==> config.mk <==
export PLATFORM = asap7
export DESIGN_NAME = button_debounce
export DESIGN_NICKNAME = d
export VERILOG_FILES = /design/src/rtl/button_debounce.sv
export SDC_FILE = /design/constraint.sdc
export NUM_CORES = 1
export LEC_CHECK = 0
export BUFFER_PORTS_ARGS = -buffer_cell BUFx2_ASAP7_75t_R
export CORE_ASPECT_RATIO = 0.9
export CORE_MARGIN = 0.5
export CORE_UTILIZATION = 35
export CORNER = TC
export DETAILED_ROUTE_END_ITERATION = 10
export GPL_TIMING_DRIVEN = 0
export PLACE_DENSITY = 0.53
export SYNTH_ARGS = -nofsm -noshare
export SYNTH_HDL_FRONTEND = slang
export SYNTH_SLANG_ARGS = --single-unit
==> constraint.sdc <==
# times in ps, capacitances in fF
create_clock -name in_clock -period 779 [get_ports in_clock]
set_input_delay 77.9 -clock in_clock [delete_from_list [all_inputs] [get_ports in_clock]]
set_output_delay 77.9 -clock in_clock [all_outputs]
set_load 0.5 [all_outputs]
==> src/rtl/button_debounce.sv <==
// Push-button debouncer: two-flop synchronizer feeding a four-state qualification FSM.
// Emits a registered level, one-cycle press/release pulses and a wrapping press counter.
module button_debounce #(
  parameter int unsigned STABLE_CYCLES = 16,
  parameter int unsigned CNT_WIDTH     = 8
) (
  input  logic       in_clock,
  input  logic       in_reset_n,
  input  logic       in_button,
  output logic       out_level,
  output logic       out_press,
  output logic       out_release,
  output logic [7:0] out_press_count
);

  typedef enum logic [1:0] {
    StLow      = 2'd0,
    StWaitHigh = 2'd1,
    StHigh     = 2'd2,
    StWaitLow  = 2'd3
  } state_e;

  localparam logic [CNT_WIDTH-1:0] CntLast = CNT_WIDTH'(STABLE_CYCLES - 1);

  state_e               state_q, state_d;
  logic [1:0]           sync_q;
  logic [CNT_WIDTH-1:0] cnt_q, cnt_d;
  logic                 level_q, level_d;
  logic                 press_q, press_d;
  logic                 release_q, release_d;
  logic [7:0]           press_count_q, press_count_d;
  logic                 sync;

  assign sync = sync_q[1];

  always_comb begin
    state_d       = state_q;
    cnt_d         = cnt_q;
    level_d       = level_q;
    press_d       = 1'b0;
    release_d     = 1'b0;
    press_count_d = press_count_q;
    unique case (state_q)
      StLow: begin
        if (sync) begin
          state_d = StWaitHigh;
          cnt_d   = '0;
        end
      end
      StWaitHigh: begin
        if (!sync) begin
          state_d = StLow;
        end else if (cnt_q == CntLast) begin
          state_d       = StHigh;
          level_d       = 1'b1;
          press_d       = 1'b1;
          press_count_d = press_count_q + 8'd1;
        end else begin
          cnt_d = cnt_q + CNT_WIDTH'(1);
        end
      end
      StHigh: begin
        if (!sync) begin
          state_d = StWaitLow;
          cnt_d   = '0;
        end
      end
      StWaitLow: begin
        if (sync) begin
          state_d = StHigh;
        end else if (cnt_q == CntLast) begin
          state_d   = StLow;
          level_d   = 1'b0;
          release_d = 1'b1;
        end else begin
          cnt_d = cnt_q + CNT_WIDTH'(1);
        end
      end
      default: begin
        state_d = StLow;
        level_d = 1'b0;
      end
    endcase
  end

  always_ff @(posedge in_clock or negedge in_reset_n) begin
    if (!in_reset_n) begin
      sync_q        <= 2'b00;
      state_q       <= StLow;
      cnt_q         <= '0;
      level_q       <= 1'b0;
      press_q       <= 1'b0;
      release_q     <= 1'b0;
      press_count_q <= 8'd0;
    end else begin
      sync_q        <= {sync_q[0], in_button};
      state_q       <= state_d;
      cnt_q         <= cnt_d;
      level_q       <= level_d;
      press_q       <= press_d;
      release_q     <= release_d;
      press_count_q <= press_count_d;
    end
  end

  assign out_level       = level_q;
  assign out_press       = press_q;
  assign out_release     = release_q;
  assign out_press_count = press_count_q;

endmodule

Yosys cells after proc, flatten, opt, wreduce, memory -nomap -nowiden. Cells that the tools add are included.

Bits in registers: 23. Bits in latches: 0. RAM bits: 0. Memory bits (read-only): 0. Input port bits: 3. Output and inout bits: 11. Word-level logic and storage cells: 50. Memories kept: 0.

Add/subtract/negate cells: 2. Multipliers: 0. Divide/modulo/power cells: 0. Magnitude comparators: 0. Equality and inequality tests: 12. Shift-type cells: 0. Muxes and demuxes: 23. Bitwise gates (word level): 0. Reductions and logical operators: 6.

Operators by type and width (count): 2-to-1 mux 8 bit (5); case mux 8 bit (4 select lines) (1); adder 8 x 1 -> 8 bit, second input constant (2); 2-to-1 mux 2 bit (6); inequality test 2 bit, second input constant (6); 2-to-1 mux 1 bit (9); equality test 8 x 4 -> 1 bit, second input constant (1); case mux 2 bit (4 select lines) (1); AND reduction 4 bit (2); inequality test 3 bit, second input constant (2); AND reduction 5 bit (1); equality test 2 bit, second input constant (2); AND reduction 3 bit (1); equality test 2 x 1 -> 1 bit, second input constant (1); zero test 2 bit (1); case mux 1 bit (2 select lines) (1); nonzero test 2 bit (1).

Longest topological paths before layout. Gate-level depths: netlist (run 1).

Depth in word-level cells: 4. Mapped depth: 6.

Worst setup path before layout (run 1). OpenSTA, ideal clock, no wires.

Path kind: register to register. From: register cnt_q[1]. To: register cnt_q[5]. Library setup time: 28.2 ps. Arrival time: 273.7 ps. Data required time: 750.8 ps. Path slack: 477.2 ps. Stages on the path, launching flop included: 6. Path buffers: 1. Clock period less this slack: 301.8 ps. Path through: DFFASRHQNx1 -> OR4x1 -> OR5x1 -> BUFx6f -> OA211x2 -> OAI21x1.

Word-level cells in the longest chain between the ends: 4. Elaborated cells between the ends (all ways): 6. Those cells by class: 1 x add/sub; 1 x eq/ne; 4 x mux.

Ends and longest elaborated chain: start, declared (RTL line 27) `logic [CNT_WIDTH-1:0] cnt_q, cnt_d;`; start signal, assigned (RTL line 98) `cnt_q <= cnt_d;`; adder 8 x 1 -> 8 bit or equality test 8 x 4 -> 1 bit (tied branches); 2-to-1 mux 8 bit (*) (RTL line 53, 71); 2-to-1 mux 8 bit, on equally long branches (RTL line 69, 51); case mux 8 bit (4 select lines) (*) (RTL line 43) `unique case (state_q)`.

Mark *: on every way between the ends. The rest lies on a longest branch, timed or not. The select of a mux whose other input is x is not followed. A chain may end at the register's enable or synchronous reset.

Worst setup path after layout (run 1). Same ends and word-level chain as after synthesis.

==> results of run 1 <==
[cell usage in the layout (no fill, tap or decap), drive strengths merged]
cell type,instances
DFFASRHQN,23
TIEHI,23
INV,22
BUF,22
XNOR2,9
NAND2,8
OR4,5
NOR2,4
AND4,4
AND3,4
OR3,4
OAI21,4
AND5,4
OR5,3
OAI22,3
OA211,3
AO21,3
AOI21,2
OA21,2
XOR2,1
NOR3,1
AND2,1
OA31,1
AOI211,1
[cell usage after synthesis]
cell / count
AND2x2_ASAP7_75t_R: 1
BUFx6f_ASAP7_75t_R: 2
XNOR2x1_ASAP7_75t_R: 3
DFFASRHQNx1_ASAP7_75t_R: 23
OA211x2_ASAP7_75t_R: 3
OAI22x1_ASAP7_75t_R: 3
OA31x2_ASAP7_75t_R: 1
XOR2x2_ASAP7_75t_R: 1
OA21x2_ASAP7_75t_R: 2
NOR3x1_ASAP7_75t_R: 1
AND3x1_ASAP7_75t_R: 4
AO21x1_ASAP7_75t_R: 3
AND4x1_ASAP7_75t_R: 4
NAND2x1_ASAP7_75t_R: 8
AOI21x1_ASAP7_75t_R: 2
INVx1_ASAP7_75t_R: 22
NOR2x1_ASAP7_75t_R: 4
AOI211x1_ASAP7_75t_R: 1
OR3x1_ASAP7_75t_R: 4
TIEHIx1_ASAP7_75t_R: 1
AND5x1_ASAP7_75t_R: 4
BUFx2_ASAP7_75t_R: 3
XNOR2x2_ASAP7_75t_R: 6
OAI21x1_ASAP7_75t_R: 4
OR4x1_ASAP7_75t_R: 5
OR5x1_ASAP7_75t_R: 3
[how the worst max path moves through the flow]
| stage | endpoint |
|---|---|
| after floorplan | cnt_q[5] |
| after global placement | cnt_q[6] |
| after detailed placement | cnt_q[6] |
| after CTS | cnt_q[5] |
| after global routing | cnt_q[2] |
| final | cnt_q[5] |
[cells by family after synthesis]
kind of cell	share of synthesized area (%)
compound gates	13.1
xor+xnor	9.17
simple gates	20.8
other cells	0.244
buf+inv	8.20
flops	48.5
[where the power goes]
part | total (mW) | leakage, nW | internal (mW) | switching [mW]
logic | 0.00902 | 10.8 | 0.00331 | 0.00570
clock network | 0.0203 | 0.512 | 0.00937 | 0.0110
registers | 0.0243 | 3.40 | 0.0225 | 0.00184
[critical path, cell delays in order (launching register included)]
cell and delay [ps]:
DFFASRHQNx1_ASAP7_75t_R 86, OR4x1_ASAP7_75t_R 61, OR5x1_ASAP7_75t_R 72, BUFx6f_ASAP7_75t_R 32, OA211x2_ASAP7_75t_R 39, OAI21x1_ASAP7_75t_R 13
[final cells by class]
type                            count  area (sq um)
Buffer                              5         0.510
Sequential cell                    23          8.72
Inverter                           22         0.962
Fill cell                         284          28.9
Multi-Input combinational cell     67          7.73
Tie cell                           23          1.01
Timing Repair Buffer               13         0.948
Tap cell                           50          1.46
Clock buffer                        4         0.423
[layer usage]
| metal | share of wire, % | vias up | GRT usage [%] |
|---|---|---|---|
| M5 | 3.0 | 0 | 2.21 |
| M1 | - | 449 | - |
| M2 | 41 | 692 | 13.6 |
| M4 | 4.7 | 12 | 1.45 |
| M3 | 50 | 40 | 12.4 |
| M7 | 0 | - | 0 |
| M6 | 0 | 0 | 0 |
[per-stage QoR]
| step | setup WS, ps | hold WS, ps |
|---|---|---|
| floorplan | 477 | 46.6 |
| global placement | 457 | 47.3 |
| detailed placement | 457 | 47.7 |
| CTS | 455 | 18.6 |
| global route | 448 | 16.7 |
| finish | 457 | 19.4 |
[flip-flops by register name, summed over array words and instances (netlist names)]
signal	count
cnt_q	8
out_level	1
out_press	1
out_press_count	8
out_release	1
state_q	2
sync_q	2
==> results.md, run 1 <==
Run status:
- The run finished with clean final reports.

Place:
- The number of placed instances, taps included, is 203.
- Detailed placement ended at an HPWL of 216 microns.
- In this run the cell area measured after placement is 21.3 sq um.
- The congestion estimate from routability-driven global placement came to 0.497.
- Port buffering added 13 buffers.

Drt:
- The count of vias placed by the detailed router is 1193.
- The number of iterations in the first detailed-routing pass is 3.
- For this run, design rule violations remaining after detail routing come to 0.
- The detailed-route wire length is 299 microns.
- The routed length on M4 is 14 microns.
- In the final routing, the length of wire on M2 measures 124 microns.
- After detailed routing, the M3 layer carries 150 microns of wire.
- The count of nets left with antenna violations after detail routing is 0.
- After detailed routing, the average wire length per cell comes to 1.44 microns.
- The DRC violation total after the first TritonRoute iteration is 13.
- The post-detailed-route via-to-cell ratio is 5.76.

Global routing:
- The global-route wire length before repair is 513 microns.
- The via count of the first global-routing pass was 1155.
- Global routing used 6.09% of the available tracks across all layers.
- Entering global routing, the biggest net connects 24 pins.
- For this run the aggregate overflow at the end of global routing stands at 0.

Yosys:
- The synthesized design contains 23 register bits.
- Counting distinct cell types in the post-synthesis netlist gives 26.
- Counting every instance in the synthesized netlist gives 118.
- Summed over its instances, the top area cell type makes up 48.5% of the synthesized netlist area.
- The cell area after technology mapping is 18.0 sq um.
- The total number of yosys warnings is 1.
- In the post-synthesis netlist, the biggest area contributors are DFFASRHQNx1_ASAP7_75t_R 49%, INVx1_ASAP7_75t_R 5.4%, XNOR2x2_ASAP7_75t_R 5.4%.
- A synthesized cell averages 0.152 sq um.
- The sequential area share after synthesis is 48.5%.
- The largest total area in the synthesized netlist belongs to DFFASRHQNx1_ASAP7_75t_R.

CTS:
- The number of buffers created by CTS is 3.
- The post-CTS setup buffer count is 0.
- The clock sink total is 23.
- Buffers inserted to repair hold after CTS numbered 0.
- The number of gates resized after cts is 0.
- The deepest clock path buffer count is 2.
- The clock tree root driver cell is BUFx2_ASAP7_75t_R.
- Clock latency on the worst-skew pair, taken at its later pin, is 50 ps.
- TritonCTS built the clock tree.
- The number of levels the H-tree was split into is 1.
- Clock-pin slew was measured on the worst setup and hold paths at 43 ps.

Floorplan:
- The count of pins on the block boundary is 14.
- The floorplan step defined a die boundary enclosing 66.7 sq um.
- The number of cell rows is 25.
- The height of the die is 7.80 microns.
- The initial standard-cell utilization of the core is 35.5%.
- From left edge to right edge, the die measures 8.55 microns.
- The placeable core region is 50.7 sq um.

Worst hold path:
- The startpoint of the lowest-slack hold path is in_button.
- For hold timing, the worst endpoint is sync_q[0].
- The number of cells on the worst hold path is 1.
- The path type of the worst min-delay path is in -> reg.

Layout:
- Cells fill 42.9% of the core in the end.
- The synthesis-to-finish area growth is 21.1%.
- The fraction of final layout cells with drive strength greater than 1 is 22.9%.
- The final design instance area without fill is 21.8 sq um.
- At the end of the flow, the number of nets in the layout was 161.
- The repair_antennas step left the layout with diodes totalling 0.
- The number of cells in the finished layout apart from fillers is 207.

Worst setup path:
- In this run the worst path has a maximum fanout of 10.
- STA classifies the critical path endpoint as a flop.
- The source of the worst register-to-register timing path is cnt_q[1].
- The arrival time at the worst endpoint is 353 ps.
- STA classifies the critical path startpoint as a flop.
- Setup slack on the worst reg-to-reg path comes out at 457 ps.
- The setup path with the least slack is of type reg -> reg.
- The most critical setup path has its startpoint at cnt_q[1].
- The endpoint of the worst register-to-register path is cnt_q[5].
- At the worst endpoint, the required time is 810 ps.
- The number of cells traversed by the worst register-to-register path is 5.

Power and ir drop:
- Dividing total power by cell area gives a power density of 2470 nW/um^2.
- Summed over all cells, the static leakage comes to 14.7 nW.
- The total power draw is 0.0537 mW.
- The worst vdd rail ir drop is 0.810 mV.

Timing:
- The routed design could run at a clock period as short as 322 ps.
- For the final database, setup skew stands at 6.12 ps.
- The slew at the pin closest to its max-slew limit is 105 ps.
- Setup repair after global routing left no endpoint under its margin.
- The number of hold violations in the final report was 0.
- After layout, the worst path uses 41.3% of the clock period.
- Derived from the worst setup path, the maximum achievable clock frequency is 3110 MHz.
- The relative max-transition margin is 67.2%.
- Adding up every negative setup slack in the final design gives 0 ps.
- Setup violations remaining at the end of the flow were counted as 0.
- The final-report max-slew violation count is 0.

Flow run:
- The count of max-cap constraint violations is 0.
(Power assumes the default switching activity.)
==> run 2: changes to the inputs <==
- ABC_AREA: not set -> 1
- clock period: 779 -> 324 ps (I/O delays scaled with it)
==> run 2 against run 1 <==
Fmax grew 20%. Sequential share of layout area down 5.5 points. Sequential cell count unchanged. Synthesized cell count up 27%. Critical path type unchanged. Setup slack got worse by 400 ps. Clock skew decreased by 1.4 ps. Total power is 120% higher. Via count increased by 8.5%. Core utilization decreased by 0.53 points. Highest routed layer unchanged. Synthesized area up 18%. Critical endpoint is now out_press_count[0].
==> results.md, run 2 <==
Floorplan:
- The placeable core region is 59.4 sq um (+17%).
- The width of the die is 9.20 microns (+7.6%).
- The height of the die is 8.38 microns (+7.5%).
- The number of cell rows is 27 (+8.0%).
- The count of pins on the block boundary came to 14 (unchanged).
- The floorplan die area is 77.1 sq um (+16%).
- The initial standard-cell utilization of the core is 35.7% (+0.21 points).

CTS:
- The post-CTS setup buffer count came to 0 (unchanged).
- The number of levels the H-tree was split into is 1 (unchanged).
- The clock transition time at the flip-flop clock pins of the worst setup and hold paths was 44 ps (+2 ps).
- The number of gates resized after cts was 0 (unchanged).
- The clock sink total is 23 (unchanged).
- The deepest clock path buffer count is 2 (unchanged).
- TritonCTS built the clock tree.
- The clock network latency to the later pin of the worst-skew pair was 51 ps (about the same).
- In this run the clock root is driven by a BUFx2_ASAP7_75t_R.
- The number of buffers created by CTS is 3 (unchanged).

Place:
- The count of buffers from port buffering came to 13 (unchanged).
- The routability congestion estimate is 0.509 (+2.3%).
- The setup slack at placement is 59.6 ps (-397 ps).
- The detailed placement HPWL is 269 microns (+25%).
- The area of placed instances is 24.7 sq um (+16%).

Layout:
- The number of nets in the layout came to 196 (+22%).
- The utilization after layout was 42.4% (-0.53 points).
- The fraction of final layout cells with drive strength greater than 1 came to 23.4% (+0.51 points).
- The area growth from synthesis to layout is 18.9%.
- The final design instance area without fill is 25.2 sq um (+16%).
- The library cell used most frequently in the layout, excluding fill and tap cells, is INVx1_ASAP7_75t_R.
- The antenna cell count is 0 (unchanged).
- The library cells used most frequently in the layout, excluding fill and tap cells, are 25 x INVx1_ASAP7_75t_R, 23 x DFFASRHQNx1_ASAP7_75t_R, 23 x TIEHIx1_ASAP7_75t_R.

Global routing:
- The largest net degree at the start of global routing came to 24 (unchanged).
- The via count of the first global-routing pass was 1352 (+17%).
- The total routing usage reported by global routing is 5.97% (-0.12 points).
- The global-route congestion overflow total was 0 (unchanged).
- The global-route wire length before repair is 584 microns (+14%).

Drt:
- The detailed-route wire length is 336 microns (+12%).
- The number of iterations in the first detailed-routing pass came to 2 (-1).
- The post-detailed-route via-to-cell ratio is 5.26 (-8.7%).
- The DRC violation total after the first TritonRoute iteration is 18 (+5).
- The count of vias placed by the detailed router is 1294 (+8.5%).
- The detailed-route DRC error count came to 0 (unchanged).
- The count of nets left with antenna violations after detail routing was 0 (unchanged).
- The average wire length per cell after detail routing is 1.37 microns (-5.4%).

Yosys:
- The top cell type's share of synthesized area was 41.1% (-7.4 points).
- The cell area after technology mapping is 21.2 sq um (+18%).
- The async set-or-reset flop fraction in the synthesized netlist is 100% (unchanged).
- The leading area contributor after synthesis is DFFASRHQNx1_ASAP7_75t_R.
- The sequential area share after synthesis came to 41.1% (-7.4 points).
- The register bit total from synthesis is 23 (unchanged).
- The average footprint of a synthesized cell is 0.141 sq um (-7.2%).
- Among all cell types in the netlist, the one instantiated most often is INVx1_ASAP7_75t_R.
- Sorting the synthesized cells by how often they occur yields 25 x INVx1_ASAP7_75t_R, 23 x DFFASRHQNx1_ASAP7_75t_R, 22 x NOR2x1_ASAP7_75t_R, 20 x OAI21x1_ASAP7_75t_R, 17 x NAND2x1_ASAP7_75t_R.
- Among all flip-flop cells after synthesis, the most frequent one is DFFASRHQNx1_ASAP7_75t_R.
- The count of distinct cell types in the synthesized netlist is 24 (-7.7%).
- The total number of yosys warnings is 1 (unchanged).
- The cell count after synthesis came to 150 (+27%).
- By area the synthesized netlist is led by DFFASRHQNx1_ASAP7_75t_R 41%, OAI21x1_ASAP7_75t_R 11%, NOR2x1_ASAP7_75t_R 9.1%.

Power and ir drop:
- The worst vdd rail ir drop is 1.40 mV (+73%).
- The total power draw is 0.119 mW (+120%).
- The cell leakage power came to 18.0 nW (+22%).
- The power density of the placed cells was 4710 nW/um^2 (+91%).

Flow run:
- The count of max-cap constraint violations is 0 (unchanged).

Worst setup path:
- The worst setup path is launched from a flop.
- The arrival time at the worst endpoint is 300 ps (-53 ps).
- The worst register-to-register path begins at cnt_q[6].
- In this run the worst setup path begins at cnt_q[6].
- The worst setup path is captured at a flop.
- The startpoint-to-endpoint class of the critical path is reg -> reg.
- The biggest fanout along the worst timing path was 10 (unchanged).
- The data required time of the worst path is 356 ps (-454 ps).

Timing:
- The post-route minimum period is 268 ps (-54.1 ps).
- The number of hold violations in the final report is 0 (unchanged).
- The slew at the pin closest to its max-slew limit is 106 ps (+0.443 ps).
- The final-layout setup total negative slack is 0 ps (unchanged).
- The setup clock skew after layout is 4.71 ps (-1.41 ps).
- The setup slack of the critical path after layout is 56.1 ps (-401 ps).
- The peak clock frequency supported by timing is 3730 MHz (+20%).
- The final critical-path share of the clock period is 82.7% (+41 points).
- The relative max-transition margin is 67.0% (-0.14 points).
- The number of setup violations in the final report is 0 (unchanged).
- Setup repair after global routing left no endpoint under its margin.
- The final-report max-slew violation count was 0 (unchanged).

Worst hold path:
- The path type of the worst min-delay path is in -> async.

Run status:
- The flow ran to the end, and the final reports show no timing, DRC or antenna violations.
run 2: stage by stage:
stage | instances | hold WS [ps]
final | 246 | 1.18
after global routing | 246 | 2.26
after CTS | 246 | 4.75
after detailed placement | 239 | 37.9
after global placement | 239 | 38.0
after floorplan | 172 | 11.2
run 2: kinds of logic (layout without fill, tap and decap cells):
group           count (synthesis)  in the layout  share of synthesized area, %
simple gates                   60             60                          29.7
buf+inv                        26             46                          5.85
compound gates                 32             32                          17.0
xor+xnor                        8              8                          6.12
flops                          23             23                          41.1
other cells                     1             23                         0.206
run 2: routing by layer:
metal	wire length [microns]	global-route usage, %
M2	138	13.0
M3	177	12.7
M4	11	1.35
M5	9	1.83
M6	0	0
M7	0	0
run 2: layout make-up:
class,instances,area (sq um)
plain buffers,1,0.146
clock inverters,1,0.0875
multi-input cells,100,11.2
fillers,322,34.2
well taps,54,1.57
repair buffers,16,1.17
inverters,25,1.09
flip-flops and latches,23,8.72
clock buffers,3,0.219
tie cells,23,1.01
run 2: where the power goes:
group | switching, mW | leakage (nW) | internal [mW]
Combinational | 0.0141 | 14.3 | 0.00686
Sequential | 0.00423 | 3.40 | 0.0535
Clock | 0.0287 | 0.307 | 0.0112
Total | 0.0470 | 18.0 | 0.0716
run 2: worst paths after layout:
path / end / slack, ps / cells past startpoint
worst max register to register: out_press_count[0] / 56 / 5
worst min register to register: sync_q[1] / 46 / 1
min in group in_clock: sync_q[0] / 7 / 3
max in group asynchronous: cnt_q[1] / 292 / 2
worst max-delay path: out_press_count[0] / 56 / 5
worst min-delay path: cnt_q[3] / 1 / 2
run 2: worst max-delay path: stages (launching register included):
cell and delay [ps]:
DFFASRHQNx1_ASAP7_75t_R 91, AND2x2_ASAP7_75t_R 36, NAND2x2_ASAP7_75t_R 18, NOR3x2_ASAP7_75t_R 25
NAND2x2_ASAP7_75t_R 45, XOR2x1_ASAP7_75t_R 31
run 2: what timing repair did:
action / CTS / global route
hold buffers: 3 / 0
hold endpoints to repair: 24 / 0
endpoints found under the setup margin: 0 / 0
==> run 3: changes to the inputs <==
- ABC_AREA: 1 -> 0
- clock period: 324 -> 260 ps (I/O delays scaled with it)
==> run 3 against run 2 <==
The flow now finishes with violations (setup timing). Setup slack lost 75 ps. Final cell count shrank 11%. Global-route usage grew 0.36 points. Count of clock-buffer cells in the layout grew 1. Fmax shrank 3.9%. Via count shrank 4.1%. Critical endpoint is now cnt_q[2].
==> results.md, run 3 (synthesis gave the netlist of run 1 again) <==
Worst hold path:
- The min-delay analysis places its worst path in the category in -> async.

Timing:
- The final critical-path share of the clock period is 107% (+25 points).
- The setup slack of the critical path after layout is -18.9 ps (-75.0 ps).
- The peak clock frequency supported by timing is 3590 MHz (-3.9%).
- The setup clock skew after layout is 4.19 ps (-0.523 ps).
- The post-route minimum period is 279 ps (+11.0 ps).
- Setup repair after global routing could not meet its margin everywhere.
- The relative max-transition margin is 67.2% (+0.19 points).
- The final-report max-slew violation count is 0 (unchanged).
- The final hold slack is 0.711 ps (-0.465 ps).
- The number of setup violations in the final report is 13 (+13).
- The number of hold violations in the final report was 0 (unchanged).
- The slew at the pin closest to its max-slew limit is 105 ps (-0.598 ps).

Floorplan:
- The number of cell rows is 25 (-7.4%).
- The placeable core region was 50.7 sq um (-15%).
- The width of the die is 8.55 microns (-7.1%).
- The floorplan die area is 66.7 sq um (-14%).
- The height of the die was 7.80 microns (-7.0%).
- The count of pins on the block boundary is 14 (unchanged).
- The initial standard-cell utilization of the core is 35.5% (-0.21 points).

Layout:
- The storage element area came to 8.72 sq um (unchanged).
- The utilization after layout is 44.8% (+2.4 points).
- The fraction of final layout cells with drive strength greater than 1 is 30.8% (+7.3 points).
- The top cell types in the final layout, fill and taps aside, are 23 x BUFx2_ASAP7_75t_R, 23 x DFFASRHQNx1_ASAP7_75t_R, 23 x TIEHIx1_ASAP7_75t_R.
- The area of the multi-input gates is 7.87 sq um (-30%).
- The area growth from synthesis to layout is 26.5%.
- The number of inserted filler cells in the final layout is 278 (-14%).
- The antenna cell count is 0 (unchanged).
- The number of nets in the layout is 173 (-12%).

CTS:
- The clock sink total came to 23 (unchanged).
- The number of buffers created by CTS was 3 (unchanged).
- The clock transition time at the flip-flop clock pins of the worst setup and hold paths is 39 ps (-6 ps).
- The deepest clock path buffer count is 2 (unchanged).
- The number of levels the H-tree was split into is 1 (unchanged).
- The clock network latency to the later pin of the worst-skew pair is 48 ps (-2 ps).
- The clock tree from TritonCTS is built.
- The clock tree root driver cell is BUFx2_ASAP7_75t_R.

Flow run:
- The count of max-cap constraint violations is 0 (unchanged).

Place:
- The count of buffers from port buffering came to 13 (unchanged).
- The detailed placement HPWL came to 207 microns (-23%).
- The routability congestion estimate is 0.487 (-4.2%).

Global routing:
- The global-route wire length before repair is 544 microns (-6.8%).
- The largest net degree at the start of global routing was 24 (unchanged).
- The global-route congestion overflow total is 0 (unchanged).
- The via count of the first global-routing pass is 1237 (-8.5%).
- The total routing usage reported by global routing was 6.33% (+0.36 points).

Drt:
- The detailed-route wire length is 309 microns (-8.0%).
- The count of vias placed by the detailed router is 1241 (-4.1%).
- The post-detailed-route via-to-cell ratio is 5.67 (+7.7%).
- The detailed-route DRC error count is 0 (unchanged).
- The count of nets left with antenna violations after detail routing came to 0 (unchanged).
- The number of iterations in the first detailed-routing pass is 2 (unchanged).
- The average wire length per cell after detail routing was 1.41 microns (+3.3%).
- The DRC violation total after the first TritonRoute iteration is 12 (-6).

Worst setup path:
- The slowest stage of the critical path is the DFFASRHQNx1_ASAP7_75t_R cell.
- The biggest fanout along the worst timing path was 6 (-4).
- The startpoint-to-endpoint class of the critical path is reg -> reg.
- The worst setup path is launched from a flop.
- The count of buffering cells on the critical path with inverters included was 1 (+1).
- The critical path goes through OR4x1 -> OR5x2 -> BUFx6f -> OA211x2 -> OAI22x1.
- The endpoint kind of the worst setup timing path is a flop.
- The stage delay of the slowest cell on the critical path came to 70 ps (-21 ps).
- The critical path's top delay family is simple AND/OR/NAND/NOR gates.
- The arrival time at the worst endpoint was 309 ps (+10 ps).
- The data required time of the worst path is 291 ps (-65 ps).

Power and ir drop:
- The worst vdd rail ir drop is 1.72 mV (+22%).
- The total power draw came to 0.152 mW (+28%).
- The power density of the placed cells is 6690 nW/um^2 (+42%).
- The cell leakage power is 16.4 nW (-8.5%).

Run status:
- The checks that failed: setup timing.
- The flow ran to the end, but the final reports show violations.
[run 3: changes by cell type in the layout (fill, tap and decap cells not counted), sizes merged, moves of 4 or more]
cell	before	now
XNOR2	2	9
AND5	0	4
AOI21	6	2
AND2	6	1
INV	26	22
NOR2	24	4
OAI21	20	4
BUF	20	34
NAND2	21	8
XOR2	6	1
OR4	0	5
[run 3: final cells by class]
type                            instances  area share, %
Sequential cell                        23           38.4
Multi-Input combinational cell         67           34.7
Timing Repair Buffer                   26           8.99
Tap cell                               50           6.42
Tie cell                               23           4.43
Inverter                               22           4.24
Buffer                                  4           1.60
Clock buffer                            4           1.28
[run 3: where the power goes]
group,switching (mW),internal (mW),leakage (nW),total [mW]
clock,0.0314,0.0158,0.273,0.0471
sequential,0.00281,0.0673,3.40,0.0701
combinational,0.0218,0.0129,12.8,0.0348
[run 3: path summary, 6_finish.rpt]
kind	to	from	slack (ps)	cells past startpoint
max	cnt_q[2]	cnt_q[3]	-19	5
min reg2reg	sync_q[1]	sync_q[0]	46	1
min	cnt_q[0]	in_reset_n	0.7	2
max in group asynchronous	out_press_count[7]	in_reset_n	232	2
max reg2reg	cnt_q[2]	cnt_q[3]	-19	5
min in group in_clock	sync_q[0]	in_button	4	3
[run 3: repair_timing]
| item | 4_1_cts | 5_1_grt |
|---|---|---|
| setup buffers | 9 | 0 |
| hold buffers | 3 | 0 |
| cloned | 1 | 0 |
| hold endpoints to repair | 24 | 0 |
| pin swaps | 5 | 7 |
| setup endpoints to repair | 15 | 18 |
| gates resized for setup | 1 | 4 |
[run 3: per-stage QoR]
step                setup slack, ps  cell area (sq um)  setup TNS [ps]  std cells
global placement              -57.9               21.3            -563        203
floorplan                     -37.7               18.9            -299        140
global route                  -27.0               22.7            -229        219
CTS                           -25.0               22.8            -267        220
detailed placement            -57.9               21.3            -566        203
finish                        -18.9               22.7            -141        219
[run 3: routing by layer]
metal	up-vias	wire length, microns	global-route usage [%]
M7	-	0	0
M6	0	0	0
M5	0	8	2.15
M4	12	18	1.39
M3	44	152	12.0
M2	711	129	15.3
M1	474	-	-
